--- src/rtl/state_flag_seq.sv ---
// Registered state sequencer: step / jump / dwell-timeout advance with a
// parametrised state-to-flag decode table, all outputs driven from flops.
module state_flag_seq #(
    parameter int                      SW           = 2,
    parameter int                      FW           = 2,
    parameter int                      NUM_STATES   = 4,
    parameter logic [(2**SW)*FW-1:0]   FLAG_TABLE   = 8'h0A,
    parameter logic [2**SW-1:0]        SPEC_MASK    = 4'hB,
    parameter logic [FW-1:0]           DEFAULT_FLAG = '0,
    parameter bit                      HOLD_MODE    = 1'b1,
    parameter int                      TIMEOUT      = 0
) (
    input  logic          clk,
    input  logic          rst,
    input  logic          advance,
    input  logic          jump_en,
    input  logic [SW-1:0] jump_state,
    output logic [SW-1:0] curr_state,
    output logic [FW-1:0] flag,
    output logic          flag_valid,
    output logic          state_chg,
    output logic          err
);

    localparam int              DW         = (TIMEOUT > 0) ? $clog2(TIMEOUT + 1) : 1;
    localparam logic [DW-1:0]   DWELL_LAST = DW'((TIMEOUT > 0) ? TIMEOUT - 1 : 0);
    localparam logic [SW:0]     NUM_ST     = (SW + 1)'(NUM_STATES);
    localparam logic [SW-1:0]   LAST_STATE = SW'(NUM_STATES - 1);
    localparam logic [FW-1:0]   RESET_FLAG = SPEC_MASK[0] ? FLAG_TABLE[FW-1:0] : DEFAULT_FLAG;

    logic [SW-1:0] state_q, state_d;
    logic [DW-1:0] dwell_q, dwell_d;
    logic [FW-1:0] flag_q, flag_d;
    logic          valid_q, valid_d;
    logic          chg_q, chg_d;
    logic          err_q, err_d;
    logic          step;
    logic          timeout_hit;

    always_comb begin
        state_d     = state_q;
        err_d       = 1'b0;
        step        = 1'b0;
        timeout_hit = (TIMEOUT != 0) && (dwell_q == DWELL_LAST);

        // An unused encoding recovers to state 0 ahead of any request.
        if ({1'b0, state_q} >= NUM_ST) begin
            state_d = '0;
            step    = 1'b1;
        end else if (jump_en && ({1'b0, jump_state} < NUM_ST)) begin
            state_d = jump_state;
            step    = 1'b1;
        end else if (jump_en) begin
            err_d   = 1'b1;
        end else if (advance || timeout_hit) begin
            state_d = (state_q == LAST_STATE) ? '0 : state_q + 1'b1;
            step    = 1'b1;
        end

        if (TIMEOUT == 0 || step)
            dwell_d = '0;
        else if (dwell_q != DWELL_LAST)
            dwell_d = dwell_q + 1'b1;
        else
            dwell_d = dwell_q;

        // Flag follows the next state so it lines up with curr_state.
        if (SPEC_MASK[state_d])
            flag_d = FLAG_TABLE[int'(state_d)*FW +: FW];
        else
            flag_d = HOLD_MODE ? flag_q : DEFAULT_FLAG;

        valid_d = SPEC_MASK[state_d];
        chg_d   = (state_d != state_q);
    end

    always_ff @(posedge clk) begin
        if (rst) begin
            state_q <= '0;
            dwell_q <= '0;
            flag_q  <= RESET_FLAG;
            valid_q <= SPEC_MASK[0];
            chg_q   <= 1'b0;
            err_q   <= 1'b0;
        end else begin
            state_q <= state_d;
            dwell_q <= dwell_d;
            flag_q  <= flag_d;
            valid_q <= valid_d;
            chg_q   <= chg_d;
            err_q   <= err_d;
        end
    end

    assign curr_state = state_q;
    assign flag       = flag_q;
    assign flag_valid = valid_q;
    assign state_chg  = chg_q;
    assign err        = err_q;

endmodule

--- config.mk ---
export PLATFORM = asap7
export DESIGN_NAME = state_flag_seq
export DESIGN_NICKNAME = d
export VERILOG_FILES = /design/src/rtl/state_flag_seq.sv
export SDC_FILE = /design/constraint.sdc
export NUM_CORES = 1
export LEC_CHECK = 0
export BUFFER_PORTS_ARGS = -buffer_cell BUFx2_ASAP7_75t_R
export CAP_MARGIN = 30
export CORE_AREA = 1 1 5.1 5.3
export CORNER = TC
export DETAILED_ROUTE_END_ITERATION = 8
export DIE_AREA = 0 0 6.1 6.3
export SETUP_SLACK_MARGIN = 5.0
export SYNTH_ARGS = -nofsm -noshare
export SYNTH_HDL_FRONTEND = slang
export SYNTH_SLANG_ARGS = --single-unit
--- constraint.sdc ---
# times in ps, capacitances in fF
create_clock -name clk -period 480 [get_ports clk]
set_input_delay 72 -clock clk [delete_from_list [all_inputs] [get_ports clk]]
set_output_delay 72 -clock clk [all_outputs]
set_load 2 [all_outputs]
* Word level (Yosys, flattened, before mapping)
Cells that the tools add are included.
** Word-level totals
- Register bits :: 6
- Input bits :: 6
- Output and inout port bits :: 7
- Word-level logic and storage cells :: 14
** Operators by class
- Add/subtract/negate cells :: 1
- $lt $le $gt $ge :: 1
- Equal/unequal tests :: 2
- Shift-type cells :: 1
- Muxes and demuxes :: 5
** Operators with widths (number)
- 8-bit by 4-bit indexed part select with 2-bit output, first input constant :: 1
- 2-bit 2-to-1 mux :: 3
- 2-bit by 3-bit < comparator with 1-bit output, second input constant :: 1
- 2-bit by 1-bit adder with 2-bit output, second input constant :: 1
- 1-bit binary-select mux with 2-bit select :: 1
- 2-bit == test, second input constant :: 1
- 2-bit inequality test :: 1
- 1-bit 2-to-1 mux :: 1

* Depth between registers and ports, before layout
Gate-level depths: netlist of the first run.
- Word-level depth :: 6
- Mapped depth :: 4
- Mapped depth without buffers :: 4

* Worst setup path after synthesis of the first run
No wires, ideal clock.
- Path kind :: input to register
- Start :: input jump_en
- End :: register valid_q (netlist: flag_valid)
- Library setup time :: 18.0 ps
- Data arrival time :: 160.0 ps
- Data required time :: 462.0 ps
- Path slack :: 302.0 ps
- Stages on the path :: 4
- Buffers on the path :: 0
- Cells stage by stage :: INVx1 > AND4x1 > AO221x1 > OR3x1
** On the way
- Word-level cells in the longest chain between the ends :: 3
** Ends and longest elaborated chain
- start: declaration :: RTL line 16 : input logic jump_en,
- 2-bit 2-to-1 mux :: RTL line 50 : end else if (jump_en && ({1'b0, jump_state} < NUM_ST)) begin
- 1-bit binary-select mux with 2-bit select :: RTL line 73 : valid_d = SPEC_MASK[state_d];
- 1-bit 2-to-1 mux (not written as such) :: RTL line 73
- end signal: assignment :: RTL line 82 : valid_q <= SPEC_MASK[0];
- end signal: assignment :: RTL line 89 : valid_q <= valid_d;
- end: declaration :: RTL line 34 : logic valid_q, valid_d;
No other way between the ends. The select of a mux whose other input is x is not followed.
A chain may end at the register's enable or synchronous reset.

* Final worst setup path of the first run
- Start :: register state_q[0] (netlist: curr_state[0])
- End :: output curr_state[0]
** RTL lines
- start: declaration :: RTL line 31 : logic [SW-1:0] state_q, state_d;
- start signal: assignment :: RTL line 86 : state_q <= state_d;
- end: declaration :: RTL line 18 : output logic [SW-1:0] curr_state,
No word-level cell between the ends.

==> results.md, run 1 <==
- CP Capture Type: output pin
- Least-Margin Pin Slew: 53.2 ps
- Slew margin rel.: 83.4%
- Vias per cell: 3.44
- Vias in the first global route: 289
- CTS Hold Bufs: 0
- Async set or reset register ratio after synthesis: 0%
- Largest net degree at the start of global routing: 5
- Cell leakage power: 3.87 nW
- Root buffer cell: BUFx2
- RSZ-0062 raised after global routing: false
- Maximum vdd drop: 1.17 mV
- Clk pin slew, worst setup/hold paths: 12 ps
- M2 Track Usage GR: 4.00%
- Reg2Reg Setup Slack: 296 ps
- CP Max Fanout: 3
- Nets@finish: 52
- Final Cycle Share: 44.6%
- Cell area power density: 6350 nW/um^2
- First-pass GRT wire length: 106 um
- CP max-delay cell: DFFHQNx1
- Crit path max-delay family: flip-flops
- Die Y: 6.30 um
- Yosys cell types: 15
- Place WS: 273 ps
- R2r startpoint: curr_state[0]$_SDFF_PP0_
- Worst r2r path cells: 3
- Tmin final: 214 ps
- Most common cell in the synthesized netlist: INVx1
- Worst setup margin: 266 ps
- DR pass1 iterations: 2
- CTS Buf Count: 3
- DRT Wirelength: 61 um
- Fin. Hold Viols: 0
- Routing usage on M4: 2.98%
- Total Power: 0.0354 mW
- Max Fclk: 4670 MHz
- WL/cell: 0.813 um
- Post-synth top cells: INVx1 (6), DFFHQNx1 (5), AND2x2 (3), OR3x1 (3), XNOR2x2 (3)
- Hold EP: curr_state[1]$_SDFF_PP0_
- Post-CTS sizing: 0
- Worst Setup Path Type: flip-flop to output pin
- Clock tree sinks: 5
- Drt initial violations: 3
- Critical-path cell list: INVx4 > BUFx2
- PortBufs: 10
- N_diodes: 0
- Setup TNS: 0 ps
- Placed inst area: 5.28 um^2
- Hold path cells: 2
- Skew final: 1.41 ps
- Critical Path RT: 408 ps
- GRT overflow: 0
- Mapped cell area: 3.78 um^2
- Top cell type by total area after synthesis: DFFHQNx1
- Status: finished clean
- MaxCap Viol Count: 0
- M3 Resource Use GR: 3.25%
- Final max-slew violation count: 0
- CORE AREA: 16.4 um^2
- Die Area: 38.4 um^2
- Final Wtd Congestion: 0.458
- HP Class: primary input to flip-flop
- Layout Utilization: 34.0%
- CTS tree: built
- Clock latency on the worst-skew pair: 35 ps
- Hold_sp: rst
- I/O pins: 13
- Seq/Total Area, Yosys: 38.6%
- Top Usage Layer GRT: M2
- Post-DRT Antenna Nets: 0
- Post-DP HPWL: 53.8 um
- Nature of the critical path startpoint: flip-flop
- Post-CTS Setup Inserts: 0
- Filler Cell Count: 94
- Final instance area: 5.57 um^2
- # DRC: 0
- Max incr delay on CP: 68 ps
- Most used flip-flop cell after synthesis: DFFHQNx1
- Die width: 6.10 um
- Standard-cell rows: 15
- Mapped Avg Cell Area: 0.118 um^2
- Area growth, synth to finish: 47.5%
- Depth of the CTS H-tree: 1
- Total number of vias: 258
- Seq cells post-synth: 5
- Arrival time worst endpoint: 142 ps
- Clk buf depth: 2
- Total track usage: 2.37%
- Yosys top cell area share: 38.6%
- Share of cells above drive strength 1: 51.1%
- Reg2reg end: state_chg$_SDFF_PP0_
- Buf/Inv on CP: 2
- Starting density of the core: 23.0%
- Synth Warn #: 1
- Largest cells by area after synthesis: DFFHQNx1 (39%), XNOR2x2 (13%), AND2x2 (6.9%)
- Syn Inst Count: 32
- Endpoints failing setup: 0
-- report_power, final --
part           total [mW]  switching, mW  internal (mW)
combinational     0.00775        0.00350        0.00424
sequential         0.0144       0.000780         0.0136
clock              0.0133        0.00493        0.00833
total              0.0354        0.00921         0.0261
-- metrics by stage --
step	hold WS [ps]	std cells
3_5_place_dp	80.9	71
2_1_floorplan	69.4	33
5_1_grt	51.0	75
6_report	52.5	75
4_1_cts	52.2	75
3_3_place_gp	81.2	71
-- registers in the layout, summed over array words and instances (netlist names) --
name / cells
curr_state: 2
flag: 1
flag_valid: 1
state_chg: 1
-- layer usage --
layer  vias to the layer above  wire length [um]
M1                         119                 -
M2                         110                20
M3                          20                22
M4                           9                10
M5                           0                 7
M6                           0                 0
M7                           -                 0
-- how the worst max path moves through the flow --
stage / start / endpoint / slack [ps] / depth (start not counted)
final: curr_state[0]$_SDFF_PP0_ / curr_state[0] / 266 / 2
after global routing: curr_state[0]$_SDFF_PP0_ / curr_state[0] / 261 / 2
after CTS: curr_state[0]$_SDFF_PP0_ / curr_state[0] / 265 / 2
after detailed placement: jump_en / flag_valid$_SDFF_PP1_ / 273 / 5
after global placement: jump_en / flag[1]$_SDFFE_PP1P_ / 272 / 5
after floorplan: jump_en / flag_valid$_SDFF_PP1_ / 302 / 4
-- cells in the final DEF, fill, tap and decap left out, types with 2 or more instances in the layout --
cell type and n:
NOR2x1 2, TIELOx1 2, INVx1 6, XNOR2x2 3, AND2x2 3, OR3x1 3
BUFx2 14, DFFHQNx1 5
-- cell type report --
cell class	instances	area (um^2)	area share [%]
clock buffers	4	0.292	5.24
multi-input cells	16	1.72	30.9
inverters	8	0.408	7.33
flip-flops and latches	5	1.46	26.2
well taps	30	0.875	15.7
repair buffers	10	0.729	13.1
tie cells	2	0.0875	1.57
-- kinds of logic after synthesis --
logic type             share of synthesized area (%)
other                                           1.16
AND/OR/NAND/NOR                                 23.6
flip-flops                                      38.6
AO/OA/AOI/OAI                                   9.27
buffers and inverters                           14.7
XOR/XNOR                                        12.7
No activity file was read; power rests on OpenSTA's default activity.
==> inputs of run 2 (changes only) <==
==> constraint.sdc (replaced) <==
# times in ps, capacitances in fF
create_clock -name clk -period 220 [get_ports clk]
set_input_delay 33 -clock clk [delete_from_list [all_inputs] [get_ports clk]]
set_output_delay 33 -clock clk [all_outputs]
set_load 2 [all_outputs]
==> run 2 against run 1 <==
Against the previous run: first-iteration DRC count fell by 33%; global-route usage barely moved; critical path depth rose by 1; count of clock-buffer cells in the layout did not move; sequential share of layout area did not move; register-to-register slack got worse by 260 ps; total power rose by 120%; largest cell class unchanged; highest routed layer unchanged.
==> results.md, run 2 (synthesis gave the netlist of run 1 again) <==
- CTS Buf Count: 3 (unchanged)
- Skew final: 1.43 ps (+0.0144 ps)
- Total Power: 0.0769 mW (+120%)
- CP Max Fanout: 3 (unchanged)
- Nature of the critical path startpoint: flip-flop
- PortBufs: 10 (unchanged)
- Vias in the first global route: 280 (-3.1%)
- Die Y: 6.30 um (unchanged)
- Placed Cells incl. Taps: 71 (unchanged)
- CTS tree: built
- Non-Filler Instances: 75 (unchanged)
- Drt initial violations: 2 (-1)
- Status: finished clean
- Maximum vdd drop: 2.48 mV (+110%)
- Hold EP: curr_state[1]$_SDFF_PP0_
- GRT overflow: 0 (unchanged)
- Die Area: 38.4 um^2 (unchanged)
- Vias per cell: 3.63 (+5.4%)
- Endpoints failing setup: 0 (unchanged)
- Final Cycle Share: 82.8%
- WL/cell: 0.800 um (-1.6%)
- Hold_sp: rst
- MaxCap Viol Count: 0 (unchanged)
- Tmin final: 182 ps
- CP Capture Type: flip-flop
- Critical Path RT: 250 ps (-158 ps)
- Worst r2r path cells: 3 (unchanged)
- Most common cell after layout, fill and taps aside: BUFx2
- Largest net degree at the start of global routing: 5 (unchanged)
- Max Fclk: 5490 MHz
- Cell area power density: 13,800 nW/um^2 (+120%)
- CP max-delay cell: DFFHQNx1
- RSZ-0062 raised after global routing: false
- Place WS: 35.4 ps (-238 ps)
- Die width: 6.10 um (unchanged)
- Area growth, synth to finish: 47.5% (unchanged)
- Clk pin slew, worst setup/hold paths: 12 ps (about the same)
- Arrival time worst endpoint: 212 ps (+70 ps)
- Fin. Hold Viols: 0 (unchanged)
- HP Class: primary input to flip-flop
- Post-CTS sizing: 0 (unchanged)
- Depth of the CTS H-tree: 1 (unchanged)
- Most frequent cells in the layout: BUFx2 (14), INVx1 (6), DFFHQNx1 (5)
- Starting density of the core: 23.0% (unchanged)
- Least-Margin Pin Slew: 52.6 ps (-0.553 ps)
- Hold path cells: 2 (unchanged)
- Final Wtd Congestion: 0.458 (about the same)
- DR pass1 iterations: 2 (unchanged)
- Final max-slew violation count: 0 (unchanged)
- R2r startpoint: curr_state[0]$_SDFF_PP0_
- Clock tree sinks: 5 (unchanged)
- Setup TNS: 0 ps (unchanged)
- Standard-cell rows: 15 (unchanged)
- Max FFs per register: 2 (unchanged)
- Post-CTS Setup Inserts: 0 (unchanged)
- Reg2Reg Setup Slack: 38 ps (-259 ps)
- Root buffer cell: BUFx2
- DRT Wirelength: 60 um (-1.6%)
- Total number of vias: 272 (+5.4%)
- Total track usage: 2.33% (-0.038 points)
- Clock latency on the worst-skew pair: 35 ps (about the same)
- CTS Hold Bufs: 0 (unchanged)
- Max incr delay on CP: 69 ps (about the same)
- Post-DP HPWL: 52.5 um (-2.4%)
- N_diodes: 0 (unchanged)
- # DRC: 0 (unchanged)
- Post-DRT Antenna Nets: 0 (unchanged)
- Critical-path cell list: XNOR2x2 > OR3x1 > OA211x2
- Slew margin rel.: 83.6% (+0.17 points)
- Nets@finish: 52 (unchanged)
- Worst setup margin: 37.8 ps (-228 ps)
- CORE AREA: 16.4 um^2 (unchanged)
- Worst Setup Path Type: flip-flop to flip-flop
- Clk buf depth: 2 (unchanged)
- First-pass GRT wire length: 102 um (-3.8%)
- Reg2reg end: state_chg$_SDFF_PP0_
- I/O pins: 13 (unchanged)
- Share of cells above drive strength 1: 51.1% (unchanged)
- Cell leakage power: 3.87 nW (unchanged)
-- run 2: power by group --
group	internal (mW)	switching, mW	leakage, nW	total, mW
Combinational	0.00925	0.00759	2.47	0.0168
Sequential	0.0296	0.00170	1.12	0.0313
Clock	0.0182	0.0105	0.273	0.0287
Total	0.0570	0.0198	3.87	0.0769
-- run 2: cell type report --
| type | instances | area [um^2] |
|---|---|---|
| tap | 30 | 0.875 |
| timing repair buffer | 10 | 0.729 |
| sequential | 5 | 1.46 |
| inverter | 8 | 0.408 |
| multi-input combinational | 16 | 1.72 |
| tie | 2 | 0.0875 |
| fill | 97 | 10.8 |
| clock buffer | 4 | 0.292 |
-- run 2: metal layers --
layer | GRT usage, % | wire length [um] | up-vias
M6 | 0 | 0 | 0
M5 | 2.18 | 7 | 0
M3 | 3.50 | 24 | 20
M1 | - | - | 119
M2 | 2.98 | 18 | 124
M7 | 0 | 0 | -
M4 | 3.33 | 10 | 9
-- run 2: worst max-delay path, delay by kind of cell, from the launching register on --
family | cells | cell delay [ps]
flip-flops | 1 | 69
XOR/XNOR | 1 | 43
AO/OA/AOI/OAI | 1 | 36
AND/OR/NAND/NOR | 1 | 28
-- run 2: how the worst max path moves through the flow --
| stage | start | to | slack, ps | cells past startpoint |
|---|---|---|---|---|
| floorplan | curr_state[0]$_SDFF_PP0_ | flag[1]$_SDFFE_PP1P_ | 43 | 4 |
| global placement | curr_state[0]$_SDFF_PP0_ | flag[1]$_SDFFE_PP1P_ | 37 | 4 |
| detailed placement | curr_state[0]$_SDFF_PP0_ | flag[1]$_SDFFE_PP1P_ | 35 | 4 |
| CTS | curr_state[0]$_SDFF_PP0_ | state_chg$_SDFF_PP0_ | 38 | 3 |
| global route | curr_state[0]$_SDFF_PP0_ | state_chg$_SDFF_PP0_ | 35 | 3 |
| finish | curr_state[0]$_SDFF_PP0_ | state_chg$_SDFF_PP0_ | 38 | 3 |
-- run 2: metrics by stage --
step	hold WS [ps]	area, um^2	utilization [%]
3_3_place_gp	52.7	5.28	32.2
5_1_grt	13.0	5.57	34.0
2_1_floorplan	30.4	3.82	-
6_report	14.0	5.57	34.0
3_5_place_dp	52.9	5.28	32.2
4_1_cts	13.7	5.57	34.0
==> inputs of run 3 (changes only) <==
--- a/config.mk
+++ b/config.mk
@@ -5,6 +5,7 @@
 export SDC_FILE = /design/constraint.sdc
 export NUM_CORES = 1
 export LEC_CHECK = 0
+export ABC_AREA = 1
 export BUFFER_PORTS_ARGS = -buffer_cell BUFx2_ASAP7_75t_R
 export CAP_MARGIN = 30
 export CORE_AREA = 1 1 5.1 5.3
==> constraint.sdc (replaced) <==
# times in ps, capacitances in fF
create_clock -name clk -period 175 [get_ports clk]
set_input_delay 26.25 -clock clk [delete_from_list [all_inputs] [get_ports clk]]
set_output_delay 26.25 -clock clk [all_outputs]
set_load 2 [all_outputs]
==> run 3 against run 2 <==
Against the previous run: the flow now finishes with violations (setup timing); fmax increased by 3.1%; non-clock buffer count increased by 5; global-route usage increased by 0.36 points; sequential share of layout area decreased by 4.8 points; register-to-register slack got worse by 40 ps; count of clock-buffer cells in the layout unchanged; die area unchanged; final area increased by 23%.
==> results.md, run 3 <==
- Async set or reset register ratio after synthesis: 0% (unchanged)
- Clock tree sinks: 5 (unchanged)
- Post-synth top cells: INVx1 (7), AOI211x1 (5), DFFHQNx1 (5)
- Top cell type by total area after synthesis: DFFHQNx1
- MaxCap Viol Count: 0 (unchanged)
- Die width: 6.10 um (unchanged)
- N_diodes: 0 (unchanged)
- Least-Margin Pin Slew: 47.0 ps (-5.65 ps)
- Skew final: 1.76 ps (+0.339 ps)
- Mapped cell area: 4.55 um^2 (+20%)
- Maximum vdd drop: 3.12 mV (+26%)
- Vias per cell: 3.82 (+5.4%)
- Post-DP HPWL: 57.5 um (+9.5%)
- Total Power: 0.106 mW (+38%)
- Worst Setup Path Type: flip-flop to flip-flop
- Tmin final: 177 ps (-5.48 ps)
- Endpoints failing setup: 3 (+3)
- Vias in the first global route: 359 (+28%)
- Status: finished with violations
- Cell area power density: 15,600 nW/um^2 (+13%)
- Final Wtd Congestion: 0.459 (+0.15%)
- Yosys cell types: 15 (unchanged)
- CTS Buf Count: 3 (unchanged)
- Root buffer cell: BUFx2
- DRT Wirelength: 69 um (+15%)
- Post-DRT Antenna Nets: 0 (unchanged)
- Arrival time worst endpoint: 200 ps (-12 ps)
- Worst Hold Slack: 5.30 ps (-8.67 ps)
- WL/cell: 0.812 um (+1.5%)
- CP Capture Type: flip-flop
- Nets@finish: 62 (+19%)
- # DRC: 0 (unchanged)
- Area growth, synth to finish: 50.0%
- RSZ-0062 raised after global routing: true
- Die Area: 38.4 um^2 (unchanged)
- Clock latency on the worst-skew pair: 36 ps (about the same)
- Setup TNS: -3.27 ps (-3.27 ps)
- Place WS: 0.589 ps (-34.8 ps)
- Filler Cell Count: 106 (+9.3%)
- CP Max Fanout: 2 (-1)
- Share of cells above drive strength 1: 49.1% (-2.0 points)
- Most common cell in the synthesized netlist: INVx1
- Final Cycle Share: 101% (+18 points)
- CTS tree: built
- Seq/Total Area, Yosys: 32.1% (-6.6 points)
- DR pass1 iterations: 2 (unchanged)
- Max layer used: M5
- Non-Filler Instances: 85 (+13%)
- Violated checks: setup timing
- Max FFs per register: 2 (unchanged)
- Max Fclk: 5660 MHz (+3.1%)
- Largest cells by area after synthesis: DFFHQNx1 (32%), AOI211x1 (19%), NAND2x1 (7.7%)
- Die Y: 6.30 um (unchanged)
- Final max-slew violation count: 0 (unchanged)
- Cell leakage power: 4.78 nW (+23%)
- Most common cell after layout, fill and taps aside: BUFx2
- Largest net degree at the start of global routing: 9 (+4)
- Starting density of the core: 27.7% (+4.7 points)
- Placed inst area: 6.24 um^2 (+18%)
- WL M4: 13 um (+30%)
- Slew margin rel.: 85.3% (+1.8 points)
- Final instance area: 6.82 um^2 (+23%)
- Nature of the critical path startpoint: flip-flop
- Yosys top cell area share: 32.1% (-6.6 points)
- Clk buf depth: 2 (unchanged)
- I/O pins: 13 (unchanged)
- Depth of the CTS H-tree: 1 (unchanged)
- Placed Cells incl. Taps: 78 (+9.9%)
- Layout Utilization: 41.6% (+7.6 points)
- GRT overflow: 0 (unchanged)
- Critical Path RT: 198 ps (-52 ps)
- Most used flip-flop cell after synthesis: DFFHQNx1
- Clk pin slew, worst setup/hold paths: 13 ps (about the same)
- WL M3: 25 um (+4.2%)
- Worst setup margin: -1.70 ps (-39.5 ps)
- HP Class: primary input to flip-flop
- Seq cells post-synth: 5 (unchanged)
- Drt initial violations: 3 (+1)
- First-pass GRT wire length: 121 um (+19%)
- Routed length on M2: 24 um (+33%)
- CORE AREA: 16.4 um^2 (unchanged)
- Synth Warn #: 1 (unchanged)
- Standard-cell rows: 15 (unchanged)
- Total track usage: 2.69% (+0.36 points)
- PortBufs: 10 (unchanged)
- Most frequent cells in the layout: BUFx2 (13), INVx1 (6), BUFx3 (6), AOI211x1 (5), DFFHQNx1 (5)
- Total number of vias: 325 (+19%)
- Mapped Avg Cell Area: 0.123 um^2 (+4.2%)
- Fin. Hold Viols: 0 (unchanged)
- Syn Inst Count: 37 (+16%)
run 3: changes by cell type after synthesis, moves of 2 or more:
cell,change
NAND2x1,+3
OR3x1,-3
NOR2x1,+2
AOI211x1,+5
XNOR2x2,-3
run 3: power breakdown:
group / switching, mW / internal, mW
combinational: 0.0163 / 0.0142
sequential: 0.00128 / 0.0376
clock: 0.0142 / 0.0228
run 3: cell families (layout without fill, tap and decap cells):
| kind of cell | after synthesis | count (layout) | synth area share (%) |
|---|---|---|---|
| flops | 5 | 5 | 32.1 |
| other cells | 1 | 2 | 0.962 |
| xor+xnor | 2 | 2 | 7.37 |
| buf+inv | 11 | 28 | 13.5 |
| compound gates | 7 | 7 | 23.7 |
| simple gates | 11 | 11 | 22.4 |
run 3: critical path: stages (launching register included):
cell and delay, ps:
DFFHQNx1 54, BUFx3 26, NOR2x2 13, BUFx3 20, AOI211x1 15, INVx1 13, NAND2x1 11, AOI21x1 12
run 3: final cells by class:
type	count	area [um^2]	share of cell area (%)
multi-input combinational	20	2.45	35.9
sequential	5	1.46	21.4
timing repair buffer	15	1.18	17.3
tap	30	0.875	12.8
inverter	9	0.481	7.05
clock buffer	4	0.292	4.27
tie	2	0.0875	1.28
run 3: what timing repair did:
| item | in CTS | in global routing |
|---|---|---|
| setup buffers | 3 | 0 |
| hold buffers | 0 | 0 |
| pin swaps | 1 | 0 |
| endpoints found under the hold margin | 0 | 0 |
| endpoints found under the setup margin | 5 | 4 |
| resized for setup | 2 | 0 |
run 3: layer usage:
layer | track usage (%) | up-vias
M2 | 4.29 | 153
M4 | 3.33 | 9
M3 | 4.07 | 21
M6 | 0 | 0
M5 | 2.07 | 0
M7 | 0 | -
M1 | - | 142
run 3: final timing paths:
| check | from | end | slack [ps] | cells after the start |
|---|---|---|---|---|
| worst max-delay path | curr_state[0]$_SDFF_PP0_ | state_chg$_SDFF_PP0_ | -2 | 7 |
| worst min-delay path | rst | state_chg$_SDFF_PP0_ | 5 | 2 |
| worst max register to register | curr_state[0]$_SDFF_PP0_ | state_chg$_SDFF_PP0_ | -2 | 7 |
| worst min register to register | flag[1]$_SDFFE_PP1P_ | flag[1]$_SDFFE_PP1P_ | 69 | 3 |
